**config.mk**
```make
export PLATFORM = ihp-sg13g2
export DESIGN_NAME = buf_tag_ctrl_flat
export DESIGN_NICKNAME = d
export VERILOG_FILES = /design/src/rtl/buf_tag_if.sv /design/src/rtl/buf_tag_ctrl.sv /design/src/flat_wrapper.sv
export SDC_FILE = /design/constraint.sdc
export NUM_CORES = 1
export LEC_CHECK = 0
export BUFFER_PORTS_ARGS = -buffer_cell sg13g2_buf_2
export CORE_MARGIN = 25
export CORE_UTILIZATION = 45
export CTS_BUF_LIST = sg13g2_buf_16
export CTS_CLUSTER_SIZE = 6
export DETAILED_ROUTE_END_ITERATION = 8
export PLACE_DENSITY = 0.65
export SLEW_MARGIN = 15
export SYNTH_ARGS = -nofsm -noshare
export SYNTH_HDL_FRONTEND = slang
export SYNTH_SLANG_ARGS = --single-unit
```
**constraint.sdc**
```tcl
create_clock -name clk -period 2.4 [get_ports clk]
set_input_delay 0 -clock clk [delete_from_list [all_inputs] [get_ports clk]]
set_output_delay 0 -clock clk [all_outputs]
set_load 0.005 [all_outputs]
```
**src/rtl/buf_tag_if.sv**
```systemverilog
// buf_tag_if: request/response, LFU finder and fill handshake bundle for buf_tag_ctrl.
interface buf_tag_if #(parameter int TAG_W = 8);
  logic             req_vld;
  logic [TAG_W-1:0] req_tag;
  logic             req_rdy;
  logic             resp_vld;
  logic             resp_hit;
  logic [1:0]       resp_buf_num;
  logic [1:0]       ref_buf_numbr;
  logic             ref_vld;
  logic             new_buf_req;
  logic [1:0]       buf_num_replc;
  logic             fill_req;
  logic [1:0]       fill_buf_num;
  logic [TAG_W-1:0] fill_tag;
  logic             fill_done;
  modport master (
    output req_vld, req_tag, buf_num_replc, fill_done,
    input  req_rdy, resp_vld, resp_hit, resp_buf_num, ref_buf_numbr, ref_vld,
           new_buf_req, fill_req, fill_buf_num, fill_tag
  );
  modport slave (
    input  req_vld, req_tag, buf_num_replc, fill_done,
    output req_rdy, resp_vld, resp_hit, resp_buf_num, ref_buf_numbr, ref_vld,
           new_buf_req, fill_req, fill_buf_num, fill_tag
  );
endinterface

```
**src/rtl/buf_tag_ctrl.sv**
```systemverilog
// buf_tag_ctrl: tag lookup for a 4-entry LFU buffer pool with victim request and fill handshake.
module buf_tag_ctrl #(
  parameter int TAG_W   = 8,
  parameter int NUM_BUF = 4
) (
  input logic     clk,
  input logic     rst_n,
  buf_tag_if.slave bus
);
  typedef enum logic [1:0] {IDLE, CMP, VICT, FILL} state_t;
  state_t             r_state, w_next;
  logic [TAG_W-1:0]   r_tag;
  logic [TAG_W-1:0]   r_tags [NUM_BUF];
  logic [NUM_BUF-1:0] r_vld;
  logic [1:0]         r_fill_buf, r_resp_buf, r_ref_buf;
  logic               r_resp_vld, r_resp_hit, r_ref_vld, r_new_buf_req;
  logic               w_hit, w_free;
  logic [1:0]         w_hit_idx, w_free_idx;
  // descending scan so the lowest-index free entry wins
  always_comb begin
    w_hit      = 1'b0;
    w_hit_idx  = '0;
    w_free     = 1'b0;
    w_free_idx = '0;
    for (int i = NUM_BUF - 1; i >= 0; i--) begin
      if (r_vld[i] && r_tags[i] == r_tag) begin
        w_hit     = 1'b1;
        w_hit_idx = 2'(i);
      end
      if (!r_vld[i]) begin
        w_free     = 1'b1;
        w_free_idx = 2'(i);
      end
    end
  end
  always_comb begin
    w_next = r_state;
    case (r_state)
      IDLE:    w_next = bus.req_vld ? CMP : IDLE;
      CMP:     w_next = w_hit ? IDLE : (w_free ? FILL : VICT);
      VICT:    w_next = FILL;
      FILL:    w_next = bus.fill_done ? IDLE : FILL;
      default: w_next = IDLE;
    endcase
  end
  always_ff @(posedge clk) begin
    if (!rst_n) r_state <= IDLE;
    else        r_state <= w_next;
  end
  always_ff @(posedge clk) begin
    if (!rst_n) begin
      r_tag         <= '0;
      r_vld         <= '0;
      r_fill_buf    <= '0;
      r_resp_buf    <= '0;
      r_ref_buf     <= '0;
      r_resp_vld    <= 1'b0;
      r_resp_hit    <= 1'b0;
      r_ref_vld     <= 1'b0;
      r_new_buf_req <= 1'b0;
      for (int i = 0; i < NUM_BUF; i++) r_tags[i] <= '0;
    end else begin
      r_resp_vld    <= 1'b0;
      r_ref_vld     <= 1'b0;
      r_new_buf_req <= 1'b0;
      if (r_state == IDLE && bus.req_vld) r_tag <= bus.req_tag;
      if (r_state == CMP) begin
        if (w_hit) begin
          r_resp_vld <= 1'b1;
          r_resp_hit <= 1'b1;
          r_resp_buf <= w_hit_idx;
          r_ref_buf  <= w_hit_idx;
          r_ref_vld  <= 1'b1;
        end else if (w_free) r_fill_buf <= w_free_idx;
        else r_new_buf_req <= 1'b1;
      end
      if (r_state == VICT) begin
        r_fill_buf               <= bus.buf_num_replc;
        r_vld[bus.buf_num_replc] <= 1'b0;
      end
      if (r_state == FILL && bus.fill_done) begin
        r_tags[r_fill_buf] <= r_tag;
        r_vld[r_fill_buf]  <= 1'b1;
        r_resp_vld         <= 1'b1;
        r_resp_hit         <= 1'b0;
        r_resp_buf         <= r_fill_buf;
        r_ref_buf          <= r_fill_buf;
        r_ref_vld          <= 1'b1;
      end
    end
  end
  assign bus.req_rdy       = r_state == IDLE;
  assign bus.fill_req      = r_state == FILL;
  assign bus.fill_buf_num  = r_fill_buf;
  assign bus.fill_tag      = r_tag;
  assign bus.resp_vld      = r_resp_vld;
  assign bus.resp_hit      = r_resp_hit;
  assign bus.resp_buf_num  = r_resp_buf;
  assign bus.ref_buf_numbr = r_ref_buf;
  assign bus.ref_vld       = r_ref_vld;
  assign bus.new_buf_req   = r_new_buf_req;
endmodule

```
**src/flat_wrapper.sv**
```systemverilog
// flat-port wrapper written by rule: the top's interface ports become plain ports
module buf_tag_ctrl_flat 
#(
  parameter int TAG_W   = 8,
  parameter int NUM_BUF = 4
)
  (clk, rst_n, bus_req_vld, bus_req_tag, bus_buf_num_replc, bus_fill_done, bus_req_rdy, bus_resp_vld, bus_resp_hit, bus_resp_buf_num, bus_ref_buf_numbr, bus_ref_vld, bus_new_buf_req, bus_fill_req, bus_fill_buf_num, bus_fill_tag);
  buf_tag_if #(.TAG_W(TAG_W)) bus_i ();
  input logic clk;
  input logic rst_n;
  input wire logic [$bits(bus_i.req_vld)-1:0] bus_req_vld;
  input wire logic [$bits(bus_i.req_tag)-1:0] bus_req_tag;
  input wire logic [$bits(bus_i.buf_num_replc)-1:0] bus_buf_num_replc;
  input wire logic [$bits(bus_i.fill_done)-1:0] bus_fill_done;
  output wire logic [$bits(bus_i.req_rdy)-1:0] bus_req_rdy;
  output wire logic [$bits(bus_i.resp_vld)-1:0] bus_resp_vld;
  output wire logic [$bits(bus_i.resp_hit)-1:0] bus_resp_hit;
  output wire logic [$bits(bus_i.resp_buf_num)-1:0] bus_resp_buf_num;
  output wire logic [$bits(bus_i.ref_buf_numbr)-1:0] bus_ref_buf_numbr;
  output wire logic [$bits(bus_i.ref_vld)-1:0] bus_ref_vld;
  output wire logic [$bits(bus_i.new_buf_req)-1:0] bus_new_buf_req;
  output wire logic [$bits(bus_i.fill_req)-1:0] bus_fill_req;
  output wire logic [$bits(bus_i.fill_buf_num)-1:0] bus_fill_buf_num;
  output wire logic [$bits(bus_i.fill_tag)-1:0] bus_fill_tag;
  assign bus_i.req_vld = bus_req_vld;
  assign bus_i.req_tag = bus_req_tag;
  assign bus_i.buf_num_replc = bus_buf_num_replc;
  assign bus_i.fill_done = bus_fill_done;
  assign bus_req_rdy = bus_i.req_rdy;
  assign bus_resp_vld = bus_i.resp_vld;
  assign bus_resp_hit = bus_i.resp_hit;
  assign bus_resp_buf_num = bus_i.resp_buf_num;
  assign bus_ref_buf_numbr = bus_i.ref_buf_numbr;
  assign bus_ref_vld = bus_i.ref_vld;
  assign bus_new_buf_req = bus_i.new_buf_req;
  assign bus_fill_req = bus_i.fill_req;
  assign bus_fill_buf_num = bus_i.fill_buf_num;
  assign bus_fill_tag = bus_i.fill_tag;
  buf_tag_ctrl #(.TAG_W(TAG_W), .NUM_BUF(NUM_BUF)) u_core (.clk(clk), .rst_n(rst_n), .bus(bus_i));
endmodule
```
==> results of run 1 <==
==> metrics by stage <==
stage / utilization [%] / total power [W] / setup slack, ns / hold slack, ns / instance area [sq um]
6_report: 54.33 / 0.002187 / 0.8781 / 0.01805 / 6211
5_1_grt: 54.33 / 0.002253 / 0.7568 / 0.01392 / 6211
4_1_cts: 54.33 / 0.002200 / 0.8547 / 0.006804 / 6211
3_5_place_dp: 50.62 / 0.001394 / 0.8677 / 0.1839 / 5786
3_3_place_gp: 50.62 / 0.001393 / 0.9001 / 0.1761 / 5786
2_1_floorplan: - / 0.001363 / 1.175 / 0.1093 / 5679
==> power by group <==
group | total [W] | internal, W | switching (W)
logic | 0.000132 | 0.0000559 | 0.0000761
clock network | 0.000802 | 0.000549 | 0.000253
registers | 0.00125 | 0.00122 | 0.0000291
==> placed cells by master, fill, tap and decap left out, types with 3 or more instances in the layout <==
cell type	Yosys	routed
dfrbpq_1	53	53
nor3_2	3	3
xor2_1	17	17
mux2_1	15	15
nand4_1	4	4
nor2b_1	20	20
nor3_1	3	3
buf_16	0	9
inv_1	5	8
buf_2	2	33
a21oi_1	35	35
a21o_1	4	4
buf_1	12	16
tiehi	1	53
xnor2_1	15	15
nand2_1	14	14
nor2_1	25	25
o21ai_1	10	10
nand3_1	15	15
and2_1	26	26
==> worst max-delay path, cell delays in order, from the launching register on <==
cell and delay [ns]:
dfrbpq_1 0.30, xor2_1 0.12, nor4_1 0.25, and4_1 0.25, or2_2 0.12, nor3_2 0.07
a21o_1 0.13, a221oi_1 0.13
==> worst max path at each step <==
stage,to,slack [ns],cells after the start
final,u_core.bus.fill_buf_num[0],0.88,7
after global routing,u_core.bus.resp_buf_num[0],0.76,7
after CTS,u_core.bus.fill_buf_num[0],0.85,7
after detailed placement,u_core.bus.fill_buf_num[0],0.87,7
after global placement,u_core.bus.fill_buf_num[0],0.90,7
after floorplan,u_core.bus.fill_buf_num[0],1.17,8
==> state kept, by name (all words and copies together), names as in the netlist <==
| register | count |
|---|---|
| u_core.r_vld | 4 |
| u_core.bus.resp_buf_num | 2 |
| u_core.r_tags | 32 |
| u_core.r_state | 2 |
| u_core.bus.fill_tag | 8 |
| u_core.bus.resp_hit | 1 |
| u_core.bus.fill_buf_num | 2 |
| u_core.bus.new_buf_req | 1 |
| u_core.bus.resp_vld | 1 |
==> cell type report <==
type / instances / area, sq um
multi-input cells: 222 / 2351
fillers: 645 / 5220
clock buffers: 9 / 408.2
tie cells: 53 / 384.7
clock inverters: 3 / 16.33
inverters: 6 / 38.10
repair buffers: 49 / 415.5
flip-flops and latches: 53 / 2596
==> layer usage <==
layer   track usage (%)  up-vias  part of all wire (%)
Metal3            8.282       26                    45
Metal2            12.95      912                    54
Metal4                0        0                   1.2
Metal1                -     1184                     -
Metal5                0        -                     0
==> kinds of logic after synthesis <==
logic type / after synthesis / share of synthesized area, %
simple gates: 123 / 21.12
flops: 53 / 48.97
compound gates: 52 / 9.342
xor+xnor: 32 / 8.761
buf+inv: 29 / 6.537
mux: 15 / 5.134
other cells: 1 / 0.1369
==> reports/metrics.yaml, run 1 <==
routing:
  routed-wl-metal3_mm: 4.141
  drt_pre_antenna_iters: 4
  via_count: 2122
  drt_iter0_drc: 107
  routedLengthmetal2_mm: 5.007
  drt.antenna.violating_nets: 0
  totalWireLength_mm: 9.261
  avgRoutedWirePerCell_microns: 23.45
  metal4_length_microns: 112
  routed_via_density: 5.372
  remaining_drc_errors: 0
worst_setup_path:
  worst_ep_arrival_time_ns: 1.54
  timing.critical_path.required_ns: 2.42
  rr_endpoint: "u_core.bus.fill_buf_num[0]"
  endpoint_kind: "register"
  critPathLaunchType: "register"
  worstSetupStartpoint: "u_core.bus.fill_tag[4]"
  worst-path-max-fanout: 8
  reg2reg_from: "u_core.bus.fill_tag[4]"
  setup.reg_to_reg.worst_slack_ns: 0.88
  worstSetupPathType: "register to register"
  reg2reg_depth: 7
timing:
  finalClockSkew_ns: 0.002668
  period_needed_ns: 1.522
  post-route-period-util_pct: 63.41
  finalSetupViolations: 0
  timing_hold_violations_final: 0
  slew_headroom_pct: 89.59
  final.setup.tns_ns: 0
  drv_slew: 0
  max_slew.worst_pin.slew_ns: 0.2611
  achievable-frequency_mhz: 657.1
  pins_over_their_fanout_limit: 0
  rsz0062_at_grt: "false"
synth:
  synth_seq_cells: 53
  synth_top_cell_by_area: "dfrbpq_1"
  synthMostInstantiatedCell: "dfrbpq_1"
  synth_seq_area_share_pct: 48.97
  syn-instance-count: 305
  synth.top_cells.by_area: "dfrbpq_1 49%, a21oi_1 6.0%, mux2_1 5.1%"
  yosys_warnings: 1
  synthDistinctLibCells: 31
  synthTopCellsByCount: "53 x dfrbpq_1, 35 x a21oi_1, 26 x and2_1"
  post_synth_instance_area_sq_um: 5302
  avgSynthCellArea_sq_um: 17.38
  synth_top_area_share_pct: 48.97
  dominantRegCellSynth: "dfrbpq_1"
cts:
  ctsRootBufferMaster: "buf_16"
  tritoncts: "done"
  htree_num_levels: 3
  cts_hold_repair.buffers: 0
  cts.clk_slew.worst_paths_ns: 0.02
  clock_sinks: 53
  cts_max_path_buffers: 2
  cts.repair_timing.setup_buffer_count: 0
  tritoncts.num_buffers: 9
  post_cts.resized_instances: 0
  worstSkewPairLatency_ns: 0.16
cells_and_area:
  antenna-diode-count: 0
  area_delta_synth_final_pct: 17.15
  nNetsFinal: 408
  instances_no_fill: 395
  ratio_of_cells_with_drive_above_1_in_the_final_layout_pct: 12.91
grt:
  first_pass_grt_wire_length_mm: 14.86
  number_of_antenna_violations_at_the_first_check_in_global_routing: 0
  grt_start_max_net_pins: 9
  grt_overflow_total: 0
  global_route_usage_over_all_layers_pct: 5.182
  via_count_of_the_first_global_routing_pass: 2283
die:
  row_count: 28
  starting_density_of_the_core_pct: 46.38
  fp.dieH_microns: 158.5
  chipWidth_microns: 158.5
  fp.dieArea_sq_um: 25130
  io_pins: 34
  core_area_sq_um: 11430
  num_tap_cells: 0
status:
  outcome: "complete, no violations"
placed_design:
  buffer_ports.inserted: 33
  place.detailed.hpwl_mm: 7.457
  dpl.cell_count: 383
  gp_routability_congestion: 0.5017
power_and_ir_drop:
  power_leakage_nw: 357.5
  powerDensity_nw_per_um2: 352.1
  worst_ir_drop_vdd_mv: 5.213
min_path:
  worst_hold_path.endpoint: "u_core.bus.fill_tag[1]"
  min_delay_src: "bus_req_tag[1]"
  whs_path_depth: 3
  min_path_type: "input pin to register"
job:
  drv_cap: 0
No activity file was read; power rests on OpenSTA's default activity.
==> run 2, diff against run 1 <==
- PLACE_DENSITY: 0.65 -> 0.68
- clock period: 2.4 -> 1.31 ns (I/O delays scaled with it)
==> run 2 against run 1 <==
Compared with the run above: core utilization is 2.7 points higher; die area stayed put; clock skew is 0.00083 ns higher; fmax is 19% higher; combinational power is 130% higher; critical path depth stayed put; non-clock buffer count is 26 higher; sequential share of layout area is 1.7 points lower; hold slack worse by 0.0042 ns; sequential cell count stayed put; wire length is 4.9% higher.
==> reports/metrics.yaml, run 2 (synthesis gave the netlist of run 1 again) <==
cts:
  cts_max_path_buffers: 2
  ctsRootBufferMaster: "buf_16"
  htree_num_levels: 3
  clock_sinks: 53
  tritoncts.num_buffers: 9
  cts.clk_slew.worst_paths_ns: 0.02
  worstSkewPairLatency_ns: 0.16
  tritoncts: "done"
worst_setup_path:
  worst-path-max-fanout: 6
  worstSetupPathType: "register to register"
  critPathLaunchType: "register"
  endpoint_kind: "register"
  worstSetupStartpoint: "u_core.bus.fill_tag[5]"
  setup.reg_to_reg.worst_slack_ns: 0.04
  reg2reg_depth: 7
  reg2reg_from: "u_core.bus.fill_tag[5]"
  worst_ep_arrival_time_ns: 1.30
  rr_endpoint: "u_core.bus.fill_buf_num[0]"
  timing.critical_path.required_ns: 1.34
cells_and_area:
  finish.instance_area_sq_um: 6516
  multiInputGateArea_sq_um: 2382
  largest_reg_flops: 32
  register_ranked_first_by_flip_flop_count: "u_core.r_tags"
  filler_cell_count: 644
  area_delta_synth_final_pct: 22.90
  final_common_cell: "tiehi"
  nNetsFinal: 434
  final_cell_mix: "53 x tiehi, 45 x dfrbpq_1, 40 x buf_2"
  post-route-util_pct: 57.00
  final-seq-area_sq_um: 2611
  antenna-diode-count: 0
  ratio_of_cells_with_drive_above_1_in_the_final_layout_pct: 17.34
power_and_ir_drop:
  swShare_pct: 16.78
  power.share.combinational_pct: 7.3
  internal_power_w: 0.003380
  switching_power_w: 0.0006815
  finalPower_w: 0.004062
  seq_power_share_pct: 56.2
  power_leakage_nw: 340.8
  power.clock.fraction_pct: 36.5
  worst_ir_drop_vdd_mv: 5.348
  powerDensity_nw_per_um2: 623.4
die:
  io_pins: 34
  fp.dieArea_sq_um: 25130
  core_area_sq_um: 11430
  row_count: 28
  starting_density_of_the_core_pct: 46.38
  num_tap_cells: 0
  chipWidth_microns: 158.5
  fp.dieH_microns: 158.5
timing:
  period_needed_ns: 1.274
  timing_hold_violations_final: 0
  rsz0062_at_grt: "true"
  max_slew.worst_pin.slew_ns: 0.3212
  post-route-period-util_pct: 97.27
  achievable-frequency_mhz: 784.8
  drv_slew: 0
  pins_over_their_fanout_limit: 0
  slew_headroom_pct: 87.19
  final.setup.tns_ns: 0
  finalClockSkew_ns: 0.003494
  finalSetupViolations: 0
routing:
  avgRoutedWirePerCell_microns: 23.08
  totalWireLength_mm: 9.716
  drt.antenna.violating_nets: 0
  remaining_drc_errors: 0
  drt_iter0_drc: 154
  drt_pre_antenna_iters: 4
  via_count: 2249
  routed_via_density: 5.342
grt:
  number_of_antenna_violations_at_the_first_check_in_global_routing: 0
  first_pass_grt_wire_length_mm: 15.56
  global_route_usage_over_all_layers_pct: 5.394
  grt_overflow_total: 0
  via_count_of_the_first_global_routing_pass: 2379
  grt_start_max_net_pins: 9
status:
  outcome: "complete, no violations"
placed_design:
  buffer_ports.inserted: 33
  place.detailed.hpwl_mm: 7.601
  placed_cell_area_sq_um: 5986
  gp_routability_congestion: 0.4982
min_path:
  worst_hold_path.endpoint: "u_core.bus.fill_tag[5]"
  whs_path_depth: 3
  min_delay_src: "bus_req_tag[5]"
  min_path_type: "input pin to register"
job:
  drv_cap: 0
run 2: cell count changes in the layout (fill, tap and decap cells not counted):
| cell | change |
|---|---|
| nand2_2 | +1 |
| dfrbpq_2 | +8 |
| buf_2 | +7 |
| buf_1 | +15 |
| nor4_1 | -2 |
| nor4_2 | +2 |
| a21oi_1 | -1 |
| nand2_1 | -1 |
| dfrbpq_1 | -8 |
| buf_8 | +3 |
| dlygate4sd3_1 | +1 |
| a21oi_2 | +1 |
run 2: per-layer routing:
metal	up-vias	wire length (microns)	global-route usage, %
Metal5	-	0	0
Metal4	0	212	0
Metal3	29	4294	8.786
Metal2	985	5209	13.27
Metal1	1235	-	-
run 2: worst max-delay path by stage:
| stage | slack [ns] | end | depth (start not counted) |
|---|---|---|---|
| 2_1_floorplan | 0.08 | u_core.bus.fill_buf_num[0] | 8 |
| 3_3_place_gp | -0.07 | u_core.bus.fill_buf_num[0] | 7 |
| 3_5_place_dp | -0.08 | u_core.bus.fill_buf_num[0] | 7 |
| 4_1_cts | 0.003 | u_core.bus.resp_buf_num[0] | 7 |
| 5_1_grt | -0.05 | u_core.bus.fill_buf_num[0] | 7 |
| 6_report | 0.04 | u_core.bus.fill_buf_num[0] | 7 |
run 2: what timing repair did:
action / 4_1_cts / 5_1_grt
pin swaps: 2 / 12
resized for setup: 3 / 13
hold buffers: 1 / 0
setup endpoints to repair: 8 / 9
setup buffers: 0 / 3
endpoints found under the hold margin: 1 / 0
run 2: final cells by class:
cell class | instances | share of cell area [%]
inverter | 6 | 0.5848
tie | 53 | 5.904
sequential | 53 | 40.07
multi-input combinational | 222 | 36.56
clock buffer | 9 | 6.266
timing repair buffer | 75 | 10.36
clock inverter | 3 | 0.2506
run 2: stage by stage:
step                hold slack [ns]  cells  setup WS, ns
finish                      0.01383    421       0.03575
global route                0.01035    421      -0.04839
CTS                        0.004286    418      0.002706
detailed placement           0.1813    405      -0.07767
global placement             0.1778    405      -0.07133
floorplan                    0.1093    357       0.08481
run 2: power by group through the flow:
stage               Combinational (W)  Clock, W  Sequential, W
floorplan                    0.000218         0        0.00228
global placement             0.000277         0        0.00229
detailed placement           0.000279         0        0.00230
CTS                          0.000285   0.00151        0.00228
global route                 0.000334   0.00157        0.00229
finish                       0.000297   0.00148        0.00228
run 2: worst max-delay path, cell delays in order (launching register included):
cell and delay, ns:
dfrbpq_2 0.21, xor2_1 0.12, nor4_2 0.18, and4_1 0.21, or2_2 0.11, nor3_2 0.06
a21o_1 0.13, a221oi_1 0.12
==> run 3, diff against run 2 <==
- PLACE_DENSITY: 0.68 -> 0.72
==> run 3 against run 2 <==
Compared with the run above: clock skew hardly changed; largest power group unchanged; final area shrank 0.45%; sequential cell count is the same; largest cell class unchanged; sequential power about the same; non-clock buffer count stayed put; fmax is 0.94% lower; combinational power hardly changed.
==> reports/metrics.yaml, run 3 (synthesis gave the netlist of run 1 again) <==
grt:
  grt_overflow_total: 0
  number_of_antenna_violations_at_the_first_check_in_global_routing: 0
  via_count_of_the_first_global_routing_pass: 2403
  global_route_usage_over_all_layers_pct: 5.559
  first_pass_grt_wire_length_mm: 15.84
  grt_start_max_net_pins: 9
worst_setup_path:
  critical_path.top_delay_family: "simple AND/OR/NAND/NOR gates"
  worst_ep_arrival_time_ns: 1.31
  worst-path-max-fanout: 6
  rr_endpoint: "u_core.bus.fill_buf_num[0]"
  worstSetupPathType: "register to register"
  endpoint_kind: "register"
  stage_delay_of_the_slowest_cell_on_the_critical_path_ns: 0.22
  critPathLaunchType: "register"
  timing.critical_path.slowest_stage_cell: "dfrbpq_2"
  timing.critical_path.required_ns: 1.33
  reg2reg_depth: 7
  reg2reg_from: "u_core.bus.fill_tag[1]"
  setup.reg_to_reg.worst_slack_ns: 0.02
  cp_num_buf_inv: 0
  crit_path_cell_trace: "xor2_1 > nor4_2 > and4_1 > or2_1 > nor3_2 > a21o_1 > a221oi_1"
routing:
  avgRoutedWirePerCell_microns: 23.63
  drt_iter0_drc: 104
  via_count: 2296
  totalWireLength_mm: 9.949
  drt_pre_antenna_iters: 4
  routedLengthmetal2_mm: 5.472
  drt.antenna.violating_nets: 0
  metal4_length_microns: 295
  remaining_drc_errors: 0
  routed_via_density: 5.454
  routed-wl-metal3_mm: 4.181
power_and_ir_drop:
  swShare_pct: 16.57
  powerDensity_nw_per_um2: 623.8
  power_leakage_nw: 340.2
  power.share.combinational_pct: 7.3
  seq_power_share_pct: 56.5
  power.clock.fraction_pct: 36.2
  worst_ir_drop_vdd_mv: 17.05
  switching_power_w: 0.0006703
  internal_power_w: 0.003376
die:
  starting_density_of_the_core_pct: 46.38
  core_area_sq_um: 11430
  io_pins: 34
  fp.dieArea_sq_um: 25130
  num_tap_cells: 0
  row_count: 28
  fp.dieH_microns: 158.5
  chipWidth_microns: 158.5
placed_design:
  gp_routability_congestion: 0.5102
  place.detailed.hpwl_mm: 7.983
  buffer_ports.inserted: 33
  dpl.cell_count: 407
timing:
  pins_over_their_fanout_limit: 0
  timing_hold_violations_final: 0
  drv_slew: 0
  achievable-frequency_mhz: 777.4
  max_slew.worst_pin.slew_ns: 0.3410
  period_needed_ns: 1.286
  rsz0062_at_grt: "true"
  finalSetupViolations: 0
  final.setup.tns_ns: 0
  finalClockSkew_ns: 0.003203
  slew_headroom_pct: 86.40
  post-route-period-util_pct: 98.20
cts:
  clock_sinks: 53
  ctsRootBufferMaster: "buf_16"
  cts.clk_slew.worst_paths_ns: 0.02
  tritoncts.num_buffers: 9
  worstSkewPairLatency_ns: 0.16
  cts_max_path_buffers: 2
  htree_num_levels: 3
  tritoncts: "done"
cells_and_area:
  ratio_of_cells_with_drive_above_1_in_the_final_layout_pct: 16.86
  nNetsFinal: 434
  area_delta_synth_final_pct: 22.35
  antenna-diode-count: 0
  filler_cell_count: 647
  largest_reg_flops: 32
  register_ranked_first_by_flip_flop_count: "u_core.r_tags"
  instances_no_fill: 421
  final_common_cell: "tiehi"
  final_cell_mix: "53 x tiehi, 45 x dfrbpq_1, 37 x buf_2"
min_path:
  min_delay_src: "bus_req_tag[6]"
  worst_hold_path.endpoint: "u_core.bus.fill_tag[6]"
  whs_path_depth: 3
  min_path_type: "input pin to register"
job:
  drv_cap: 0
status:
  outcome: "complete, no violations"
[run 3: how the worst max path moves through the flow]
stage / from / to / slack, ns / cells past startpoint
2_1_floorplan: u_core.bus.fill_tag[5] / u_core.bus.fill_buf_num[0] / 0.08 / 8
3_3_place_gp: u_core.bus.fill_tag[0] / u_core.bus.fill_buf_num[0] / -0.05 / 7
3_5_place_dp: u_core.bus.fill_tag[0] / u_core.bus.fill_buf_num[0] / -0.10 / 7
4_1_cts: u_core.bus.fill_tag[0] / u_core.bus.fill_buf_num[0] / 0.004 / 7
5_1_grt: u_core.bus.fill_tag[0] / u_core.bus.fill_buf_num[1] / -0.04 / 8
6_report: u_core.bus.fill_tag[1] / u_core.bus.fill_buf_num[0] / 0.02 / 7
[run 3: power by group through the flow]
stage | sequential, W | clock, W | combinational [W]
after floorplan | 0.00228 | 0 | 0.000218
after global placement | 0.00230 | 0 | 0.000279
after detailed placement | 0.00230 | 0 | 0.000283
after CTS | 0.00228 | 0.00150 | 0.000288
after global routing | 0.00229 | 0.00155 | 0.000333
final | 0.00228 | 0.00146 | 0.000297
[run 3: layer usage]
layer / part of all wire [%] / GRT usage (%)
Metal4: 3.0 / 0.07021
Metal5: 0 / 0
Metal2: 55 / 14.81
Metal3: 42 / 8.119
[run 3: cell type report]
class / count / area (sq um) / area share [%]
Clock inverter: 3 / 16.33 / 0.2517
Inverter: 6 / 38.10 / 0.5874
Timing Repair Buffer: 75 / 635.0 / 9.790
Tie cell: 53 / 384.7 / 5.930
Sequential cell: 53 / 2611 / 40.25
Clock buffer: 9 / 408.2 / 6.294
Multi-Input combinational cell: 222 / 2393 / 36.90
[run 3: repair_timing]
action,4_1_cts,5_1_grt
pin swaps,2,18
gates resized for setup,6,9
hold buffers,0,0
endpoints found under the setup margin,8,8
setup buffers,1,1
cloned,0,0
[run 3: per-stage QoR]
stage                     cell area, sq um  utilization (%)  total power [W]  setup slack (ns)  hold slack (ns)
after global routing                  6486            56.75         0.004176          -0.03829         0.005921
after CTS                             6441            56.35         0.004067          0.004014         0.005540
after floorplan                       5679                -         0.002497           0.08481           0.1093
after detailed placement              5989            52.40         0.002580           -0.1048           0.1826
final                                 6486            56.75         0.004046           0.02364          0.01522
after global placement                5989            52.40         0.002574          -0.05182           0.1759
[run 3: tightest hold or removal path, delay by kind of cell]
| kind | cells | cell delay (ns) |
|---|---|---|
| compound gates | 1 | 0.05 |
| buf+inv | 1 | 0.06 |
| simple gates | 1 | 0.03 |
